**src/rtl/mux_n1_reg.sv**
```systemverilog
// N-channel, WIDTH-bit registered multiplexer with valid/ready on every channel and the output.
// Channels are granted by a latched select (fixed mode) or round-robin over valid channels.
module mux_n1_reg #(
    parameter int WIDTH = 1,
    parameter int N_CH  = 4,
    localparam int SEL_W = $clog2(N_CH)
) (
    input  logic                    inClk,
    input  logic                    inRst,
    input  logic [N_CH*WIDTH-1:0]   inData,
    input  logic [N_CH-1:0]         inValid,
    output logic [N_CH-1:0]         outReady,
    input  logic                    inMode,
    input  logic [SEL_W-1:0]        inSel,
    input  logic                    inSelLoad,
    output logic [WIDTH-1:0]        outData,
    output logic                    outValid,
    input  logic                    inReady,
    output logic [SEL_W-1:0]        outChan,
    output logic                    outSelErr
);

    typedef enum logic {ST_EMPTY, ST_FULL} state_e;

    state_e             state_q, state_d;
    logic [WIDTH-1:0]   data_q, data_d;
    logic [SEL_W-1:0]   chan_q, chan_d;
    logic [SEL_W-1:0]   sel_q, sel_d;
    logic [SEL_W-1:0]   last_q, last_d;
    logic               sel_err_q, sel_err_d;

    logic [WIDTH-1:0]   ch_data [N_CH];
    logic               may_load;
    logic               grant;
    logic [SEL_W-1:0]   grant_ch;
    logic               rr_found;
    logic [SEL_W-1:0]   rr_ch;
    logic [SEL_W:0]     rr_sum;

    always_comb begin
        for (int c = 0; c < N_CH; c++) begin
            ch_data[c] = inData[c*WIDTH +: WIDTH];
        end
    end

    // Round-robin search starts one past the last granted channel and wraps.
    always_comb begin
        // NOTE: every combinational output gets a default first so no path can infer a latch.
        rr_found = 1'b0;
        rr_ch    = '0;
        rr_sum   = '0;
        for (int i = 1; i <= N_CH; i++) begin
            rr_sum = {1'b0, last_q} + (SEL_W+1)'(i);
            if (rr_sum >= (SEL_W+1)'(N_CH)) begin
                rr_sum = rr_sum - (SEL_W+1)'(N_CH);
            end
            if (!rr_found && inValid[rr_sum[SEL_W-1:0]]) begin
                rr_found = 1'b1;
                rr_ch    = rr_sum[SEL_W-1:0];
            end
        end
    end

    always_comb begin
        may_load = (state_q == ST_EMPTY) || inReady;
        grant_ch = inMode ? rr_ch : sel_q;
        grant    = !inRst && may_load && (inMode ? rr_found : inValid[sel_q]);
        outReady = '0;
        if (grant) begin
            outReady[grant_ch] = 1'b1;
        end
    end

    always_comb begin
        state_d   = state_q;
        data_d    = data_q;
        chan_d    = chan_q;
        sel_d     = sel_q;
        last_d    = last_q;
        sel_err_d = 1'b0;

        if (grant) begin
            state_d = ST_FULL;
            data_d  = ch_data[grant_ch];
            chan_d  = grant_ch;
            if (inMode) begin
                last_d = grant_ch;
            end
        end else if (state_q == ST_FULL && inReady) begin
            state_d = ST_EMPTY;
        end

        // Out-of-range loads leave the select untouched and flag a one-cycle error.
        if (inSelLoad) begin
            if ({1'b0, inSel} < (SEL_W+1)'(N_CH)) begin
                sel_d = inSel;
            end else begin
                sel_err_d = 1'b1;
            end
        end
    end

    always_ff @(posedge inClk) begin
        // NOTE: sequential state uses non-blocking assignments so all flops update together.
        if (inRst) begin
            state_q   <= ST_EMPTY;
            data_q    <= '0;
            chan_q    <= '0;
            sel_q     <= '0;
            last_q    <= SEL_W'(N_CH - 1);
            sel_err_q <= 1'b0;
        end else begin
            state_q   <= state_d;
            data_q    <= data_d;
            chan_q    <= chan_d;
            sel_q     <= sel_d;
            last_q    <= last_d;
            sel_err_q <= sel_err_d;
        end
    end

    assign outData   = data_q;
    assign outValid  = (state_q == ST_FULL);
    assign outChan   = chan_q;
    assign outSelErr = sel_err_q;

endmodule
```
**config.mk**
```make
export PLATFORM = asap7
export DESIGN_NAME = mux_n1_reg
export DESIGN_NICKNAME = d
export VERILOG_FILES = /design/src/rtl/mux_n1_reg.sv
export SDC_FILE = /design/constraint.sdc
export NUM_CORES = 1
export LEC_CHECK = 0
export BUFFER_PORTS_ARGS = -buffer_cell BUFx2_ASAP7_75t_R
export CORE_MARGIN = 1.5
export CORE_UTILIZATION = 50
export CORNER = TC
export DETAILED_ROUTE_END_ITERATION = 16
export GPL_ROUTABILITY_DRIVEN = 0
export HOLD_SLACK_MARGIN = 15.0
export PLACE_DENSITY = 0.89
export SLEW_MARGIN = 40
export SYNTH_ARGS = -nofsm -noshare
export SYNTH_HDL_FRONTEND = slang
export SYNTH_SLANG_ARGS = --single-unit
```
**constraint.sdc**
```tcl
# times in ps, capacitances in fF
create_clock -name inClk -period 340 [get_ports inClk]
set_input_delay 68 -clock inClk [delete_from_list [all_inputs] [get_ports inClk]]
set_output_delay 68 -clock inClk [all_outputs]
set_load 5 [all_outputs]
```
==> run summary, run 1 <==
crit end category = primary output
area of the mapped netlist = 9.77 µm²
gr usage total = 0.0487
DR WL/cell = 1.46 µm
Layout area overhead = 37.6%
unrepaired setup endpoints after global routing = true
Reg2Reg Depth = 8
fin crit share = 1.03
maximum vdd ir drop = 2.11 mV
Area after DPL = 12.9 µm²
final hold violation count = 0
Final Net Count = 141
Initial Util = 0.551
Power Density = 6860 nW/µm²
Min-Delay Endpoint = outChan[0]
Clock Latency Late Sink = 37 ps
Crit Reg-Reg Startpoint = last_q[1]
Worst Setup Start Kind = register
layout cell share with drive strength beyond 1 = 0.484
ANT nets after route = 0
Longest Clk Path Bufs = 2
WS Path Type = reg2out
largest net degree at the start of global routing = 9
Netlist cell types = 30
DR iter-0 viols = 26
measured slew at the worst slew-check pin = 54.9 ps
CTS tree = built
vias = 922
Num CTS Buffers = 3
slowest CP cell = DFFHQNx1
most used cell, CP = BUFx3
standard-cell row count = 15
Max Fclk = 2860 MHz
Yosys reg bits = 8
Slowest Stage Delay on Critical Path = 57 ps
final worst setup slack = -9.80 ps
Async S/R FF share, synth = 0
clock-pin slew on the worst setup and hold paths = 16 ps
relative slew slack = 0.828
maximum net fanout on the critical path = 4
global-route wire length before repair = 365 µm
Reg2Reg Setup Slack = 70 ps
Yosys warning count = 1
WL final = 225 µm
total power = 0.0922 mW
worst path arrival time = 282 ps
ant diodes = 0
max capacitance violation total = 0
I/O pin count = 24
Crit Reg-Reg Endpoint = outData
commonest register cell after synthesis = DFFHQNx1
Leak = 11.2 nW
Hold Crit Class = in2reg
Syn Inst Count = 89
die area = 55.1 µm²
top post-synthesis cells by area = DFFHQNx1, OR3x1, INVx1
Critical Path RT = 272 ps
die height = 7.42 µm
failing checks = negative setup slack
Pre-antenna DRT Iters = 2
register area share after synthesis = 0.239
synthesized area per cell = 0.110 µm²
syn_nets = 104
Final Skew = 2.05 ps
worst path cell trace = BUFx3 > OR4x1 > OA21x2 > AO32x2 > BUFx6f > AND3x1 > BUFx3
GR Overflow Total = 0
vias in the first global route = 854
Final Setup Violations = 4
Post-DP HPWL = 185 µm
die width = 7.42 µm
IO Port Bufs = 22
Synth top area share = 0.239
status = complete, but fails checks
final instance area = 13.4 µm²
cell taking the most area after synthesis = DFFHQNx1
Post-CTS Hold Buffers = 0
drc violations = 0
worst min-delay path startpoint = inRst
core area = 17.7 µm²
Vias per Instance = 5.99
hold depth = 2
clk sinks = 8
Root Driver = BUFx2
Final Max Tran Viols = 0
setup TNS = -29.8 ps
H-Tree Depth = 1
post-layout min period = 350 ps
-- layout by cell type (no fill, tap or decap) --
cell      instances
BUFx2            21
BUFx3            16
INVx1            14
OR3x1             9
NAND2x1           8
DFFHQNx1          8
AO21x1            6
AND2x2            5
OA211x2           5
OA21x2            4
NOR2x1            4
INVx2             2
OR2x2             2
AND3x1            2
AOI22x1           2
OR4x1             1
AO221x1           1
INVx4             1
AO32x2            1
AO31x2            1
OR5x1             1
OAI21x1           1
AND2x4            1
AOI211x1          1
AO32x1            1
AOI21x1           1
AND4x1            1
NAND3x1           1
AOI221x1          1
TIELOx1           1
BUFx6f            1
-- power by group --
part / switching [mW] / internal, mW / total (mW)
Combinational: 0.0210 / 0.0203 / 0.0413
Clock: 0.00907 / 0.00901 / 0.0181
Sequential: 0.00185 / 0.0310 / 0.0328
-- sequential cells by signal, summed over array words and instances, names as in the netlist --
| name | count |
|---|---|
| last_q | 2 |
| outChan | 2 |
| sel_q | 2 |
| outData | 1 |
| outValid | 1 |
-- area by class of cell --
| cell class | instances | area, µm² |
|---|---|---|
| multi-input combinational | 60 | 6.30 |
| fill | 97 | 4.27 |
| tie | 1 | 0.0437 |
| clock buffer | 3 | 0.219 |
| inverter | 17 | 0.816 |
| sequential | 8 | 2.33 |
| tap | 30 | 0.875 |
| timing repair buffer | 35 | 2.86 |
-- timing repair --
action	CTS	global route
setup buffers	1	1
gates resized for setup	6	1
endpoints found under the setup margin	4	4
pin swaps	3	0
-- how the worst max path moves through the flow --
stage / startpoint / to / slack [ps] / depth (start not counted)
2_1_floorplan: inMode / outReady[1] / 11 / 7
3_5_place_dp: inValid[3] / outReady[1] / -2 / 8
5_1_grt: last_q[1] / outReady[0] / -17 / 7
4_1_cts: last_q[0] / outReady[0] / -10 / 7
6_report: last_q[1] / outReady[0] / -10 / 7
3_3_place_gp: inValid[3] / outReady[3] / 0.5 / 8
-- worst max-delay path: cells and delay by family (launching register included) --
family                 cells  cell delay (ps)
and+or+nand+nor            2               52
buffers and inverters      3               70
AOI/OAI and AO/OA          2               65
DFF                        1               57
-- metrics by stage --
stage          hold WS, ps  utilization  setup WS (ps)  cells
4_1_cts               45.3        0.753          -9.88    153
3_3_place_gp          58.2        0.728          0.481    149
3_5_place_dp          58.5        0.728          -1.70    149
2_1_floorplan         55.8            -           11.3     89
6_report              44.9        0.759          -9.80    154
5_1_grt               45.4        0.759          -17.1    154
-- logic make-up after synthesis --
| logic type | after synthesis | synth area share |
|---|---|---|
| AND/OR/NAND/NOR | 35 | 0.333 |
| AO/OA/AOI/OAI | 25 | 0.312 |
| buffers and inverters | 20 | 0.112 |
| flip-flops | 8 | 0.239 |
| other | 1 | 0.00448 |
-- metal layers --
layer | vias to the layer above | wire length, µm | track usage | share of wire
M5 | 0 | 8 | 0.0140 | 0.036
M7 | - | 0 | 0 | 0
M3 | 62 | 104 | 0.0963 | 0.46
M6 | 0 | 0 | 0 | 0
M1 | 376 | - | - | -
M4 | 14 | 26 | 0.0253 | 0.12
M2 | 470 | 85 | 0.101 | 0.38
-- Yosys cell counts (2+ instances only) --
cell and number:
NOR2x1 4, OR3x1 9, INVx1 16, OA21x2 4
AND2x2 5, OR2x2 2, DFFHQNx1 8, AND3x1 2
AO21x1 6, AOI22x1 2, NAND2x1 8, OA211x2 5
Power figures use the tool's default switching activity.
==> run 2: changes to the inputs <==
- clock period: 340 -> 454 ps (I/O delays scaled with it)
==> run 2 against run 1 <==
The flow now finishes without violations; critical path type is now in2out; utilization shrank 7.2 points; clock-buffer cell count is the same; global-route usage shrank 0.29 points; highest routed layer unchanged; non-clock buffer count shrank 13; register-to-register slack gained 120 ps; sequential power shrank 24%; total power shrank 31%; via count shrank 9.7%; die area is the same; first-iteration DRC count shrank 85%; critical endpoint is now outReady[3]; critical path depth grew 1.
==> run summary, run 2 (synthesized netlist as in run 1, its figures left out) <==
relative slew slack = 0.789
Post-CTS Hold Buffers = 0
CTS tree = built
Final Max Tran Viols = 0
power share of the sequential group = 0.389
sequential standard cell area = 2.33 µm²
Pint = 0.0412 mW
measured slew at the worst slew-check pin = 67.6 ps
I/O pin count = 24
vias = 833
worst path arrival time = 322 ps
fin crit share = 0.909
vias in the first global route = 812
pre-CTS setup slack = 42.1 ps
max capacitance violation total = 0
maximum net fanout on the critical path = 7
die height = 7.42 µm
Root Driver = BUFx2
standard-cell row count = 15
status = finished, final reports clean
hold depth = 1
Final Setup Violations = 0
Num CTS Buffers = 3
global-route wire length before repair = 339 µm
Resized Gates After CTS = 0
Leak = 9.26 nW
Min-Delay Endpoint = outChan[1]
WL final = 204 µm
layout cell share with drive strength beyond 1 = 0.405
core area = 17.7 µm²
H-Tree Depth = 1
Clock Latency Late Sink = 38 ps
die width = 7.42 µm
Worst Setup Start Kind = input port
Final Net Count = 128
number of placed cells counting well taps = 138
Reg2Reg Depth = 6
total power = 0.0641 mW
Layout area overhead = 24.5%
Comb pwr share = 0.398
Crit Reg-Reg Startpoint = last_q[1]
Pre-antenna DRT Iters = 2
Sw Pwr = 0.0229 mW
Final Skew = 2.34 ps
largest net degree at the start of global routing = 10
Power Density = 5270 nW/µm²
clock-pin slew on the worst setup and hold paths = 16 ps
clock network power share = 0.213
fill cell count = 88
most frequent cells in the layout = BUFx2, INVx1, OR3x1
drc violations = 0
maximum vdd ir drop = 1.56 mV
Hold Crit Class = reg2reg
GR Overflow Total = 0
Post-Layout Cell Count = 141
ant diodes = 0
DR iter-0 viols = 4
gr usage total = 0.0457
commonest non-fill, non-tap cell in the layout = BUFx2
final core utilization = 0.686
die area = 55.1 µm²
Reg2Reg Setup Slack = 189 ps
final hold violation count = 0
post-layout min period = 413 ps
clk sinks = 8
unrepaired setup endpoints after global routing = false
WS Path Type = in2out
Crit Reg-Reg Endpoint = outChan[0]
Longest Clk Path Bufs = 2
DR WL/cell = 1.45 µm
Critical Path RT = 363 ps
Initial Util = 0.551
Max Fclk = 2420 MHz
crit end category = primary output
ANT nets after route = 0
Vias per Instance = 5.91
worst min-delay path startpoint = outChan[1]
Post-DP HPWL = 174 µm
setup TNS = 0 ps
final worst setup slack = 41.4 ps
Post-CTS Setup Inserts = 0
multi-input logic area = 6.30 µm²
IO Port Bufs = 22
Net Sw Frac = 0.357
-- run 2: cell count changes in the layout (fill, tap and decap cells not counted) --
cell | before | now
INVx1 | 14 | 16
INVx2 | 2 | 0
BUFx6f | 1 | 0
BUFx3 | 16 | 0
BUFx2 | 21 | 25
-- run 2: power by group through the flow --
| stage | Sequential (mW) | Clock, mW | Combinational, mW |
|---|---|---|---|
| 6_report | 0.0249 | 0.0137 | 0.0255 |
| 5_1_grt | 0.0250 | 0.0147 | 0.0266 |
| 4_1_cts | 0.0249 | 0.0137 | 0.0256 |
| 3_5_place_dp | 0.0255 | 0 | 0.0255 |
| 3_3_place_gp | 0.0255 | 0 | 0.0252 |
| 2_1_floorplan | 0.0249 | 0 | 0.0203 |
-- run 2: worst max path at each step --
stage,slack [ps],start,endpoint
after floorplan,80,inMode,outReady[1]
after global placement,46,inMode,outReady[3]
after detailed placement,42,inMode,outReady[3]
after CTS,42,inMode,outReady[3]
after global routing,35,last_q[1],outReady[1]
final,41,inMode,outReady[3]
-- run 2: per-layer routing --
| metal | wire (µm) | global-route usage | share of wire |
|---|---|---|---|
| M2 | 76 | 0.0889 | 0.37 |
| M3 | 95 | 0.0914 | 0.47 |
| M4 | 20 | 0.0239 | 0.098 |
| M5 | 12 | 0.0184 | 0.059 |
| M6 | 0 | 0 | 0 |
| M7 | 0 | 0 | 0 |
-- run 2: worst max-delay path: stages --
cell and delay (ps):
BUFx2 29, INVx4 12, OR5x1 46, OA211x2 47
OAI21x1 21, OR2x2 34, NOR2x1 11, BUFx2 29
-- run 2: final cells by class --
type / instances / share of cell area
inverter: 17 / 0.0647
sequential: 8 / 0.192
tie: 1 / 0.00360
tap: 30 / 0.0719
timing repair buffer: 22 / 0.132
clock buffer: 3 / 0.0180
multi-input combinational: 60 / 0.518
-- run 2: stage by stage --
| stage | area, µm² | hold WS (ps) |
|---|---|---|
| after CTS | 12.2 | 59.3 |
| final | 12.2 | 58.7 |
| after detailed placement | 11.9 | 58.4 |
| after global routing | 12.2 | 60.9 |
| after global placement | 11.9 | 59.2 |
| after floorplan | 9.77 | 55.8 |
==> run 3: changes to the inputs <==
- BUFFER_PORTS_ARGS: -buffer_cell BUFx2_ASAP7_75t_R -> -buffer_cell BUFx3_ASAP7_75t_R
==> run 3 against run 2 <==
Clock skew grew 0.065 ps; flip-flop and latch count is the same; worst setup slack gained 5.0 ps; global-route usage grew 0.13 points; clock-buffer cell count is the same; non-clock buffer count is the same; combinational power grew 5%; utilization grew 1.8 points; critical endpoint unchanged; first-iteration DRC count grew to 3.3 times the previous value; critical path depth shrank 1; largest cell class unchanged; sequential power is essentially flat; die area is the same.
==> run summary, run 3 (synthesized netlist as in run 1, its figures left out) <==
status = finished, final reports clean
Hold Crit Class = reg2reg
Vias per Instance = 6.10
Post-Layout Cell Count = 141
die width = 7.42 µm
Clock Latency Late Sink = 38 ps
IO Port Bufs = 22
GRT M3 Usage = 0.0919
multi-input logic area = 6.30 µm²
Final Setup Violations = 0
die area = 55.1 µm²
layout cell share with drive strength beyond 1 = 0.405
fin crit share = 0.898
Longest Clk Path Bufs = 2
global-route wire length before repair = 347 µm
Layout area overhead = 27.8%
unrepaired setup endpoints after global routing = false
Power Density = 5240 nW/µm²
WL final = 204 µm
sequential standard cell area = 2.33 µm²
Resized Gates After CTS = 0
measured slew at the worst slew-check pin = 67.7 ps
number of placed cells counting well taps = 138
drc violations = 0
Max Fclk = 2450 MHz
final worst setup slack = 46.4 ps
Final Net Count = 128
GR Overflow Total = 0
Worst Setup Start Kind = register
Pre-antenna DRT Iters = 2
Worst path top cell family by delay = flip-flops
grt M2 use = 0.0936
relative slew slack = 0.789
fill cell count = 99
CTS tree = built
maximum vdd ir drop = 1.39 mV
Final Max Tran Viols = 0
max capacitance violation total = 0
ant diodes = 0
standard-cell row count = 15
Slowest Stage Delay on Critical Path = 78 ps
Post-CTS Setup Inserts = 0
core area = 17.7 µm²
Crit path depth = 7
H-Tree Depth = 1
vias in the first global route = 794
busiest grt layer = M2
Num CTS Buffers = 3
clk sinks = 8
slowest CP cell = DFFHQNx1
Initial Util = 0.551
Post-CTS Hold Buffers = 0
I/O pin count = 24
commonest non-fill, non-tap cell in the layout = BUFx3
final hold violation count = 0
WS Path Type = reg2out
vias = 860
maximum net fanout on the critical path = 9
post-layout min period = 408 ps
worst min-delay path startpoint = outChan[1]
DR iter-0 viols = 13
clock-pin slew on the worst setup and hold paths = 16 ps
largest net degree at the start of global routing = 10
crit end category = primary output
Critical Path RT = 363 ps
most frequent cells in the layout = BUFx3, INVx1, OR3x1
Leak = 10.2 nW
gr usage total = 0.0470
Reg2Reg Depth = 6
M4 Usage GRT = 0.0224
Buf+Inv Stages, Crit Path = 2
CP Launch Point = last_q[1]
hold depth = 1
DR WL/cell = 1.45 µm
ANT nets after route = 0
Crit Reg-Reg Startpoint = last_q[1]
worst path cell trace = INVx1 > OR3x1 > OA211x2 > AO31x2 > OR2x2 > NOR2x1 > BUFx3
pre-CTS setup slack = 52.1 ps
Post-DP HPWL = 175 µm
Final Skew = 2.41 ps
worst path arrival time = 317 ps
setup TNS = 0 ps
Root Driver = BUFx2
die height = 7.42 µm
[run 3: cell types whose count changed in the layout (fill, tap and decap cells not counted)]
cell	change
BUFx2	-22
BUFx3	+22
[run 3: worst paths after layout]
path | slack (ps) | to
max | 46 | outReady[3]
min | 59 | outChan[1]
max reg2reg | 186 | outChan[0]
min reg2reg | 59 | outChan[1]
[run 3: power breakdown]
group	internal, mW	total [mW]	switching [mW]
Combinational	0.0126	0.0268	0.0142
Clock	0.00675	0.0137	0.00695
Sequential	0.0232	0.0249	0.00169
[run 3: layout make-up]
class                      count  area share
multi-input combinational     60       0.505
sequential                     8       0.187
timing repair buffer          22       0.154
tap                           30      0.0701
inverter                      17      0.0631
clock buffer                   3      0.0175
tie                            1     0.00350
[run 3: stage by stage]
step	area, µm²	utilization	hold WS [ps]	total power [mW]
floorplan	9.77	-	55.8	0.0452
global placement	12.3	0.692	58.8	0.0521
detailed placement	12.3	0.692	58.7	0.0524
CTS	12.5	0.705	59.6	0.0657
global route	12.5	0.705	61.8	0.0679
finish	12.5	0.705	59.3	0.0654
[run 3: metal layers]
metal | share of wire | wire length (µm) | up-vias
M1 | - | - | 350
M7 | 0 | 0 | -
M3 | 0.47 | 95 | 57
M6 | 0 | 0 | 0
M2 | 0.38 | 78 | 440
M5 | 0.059 | 12 | 0
M4 | 0.083 | 17 | 13
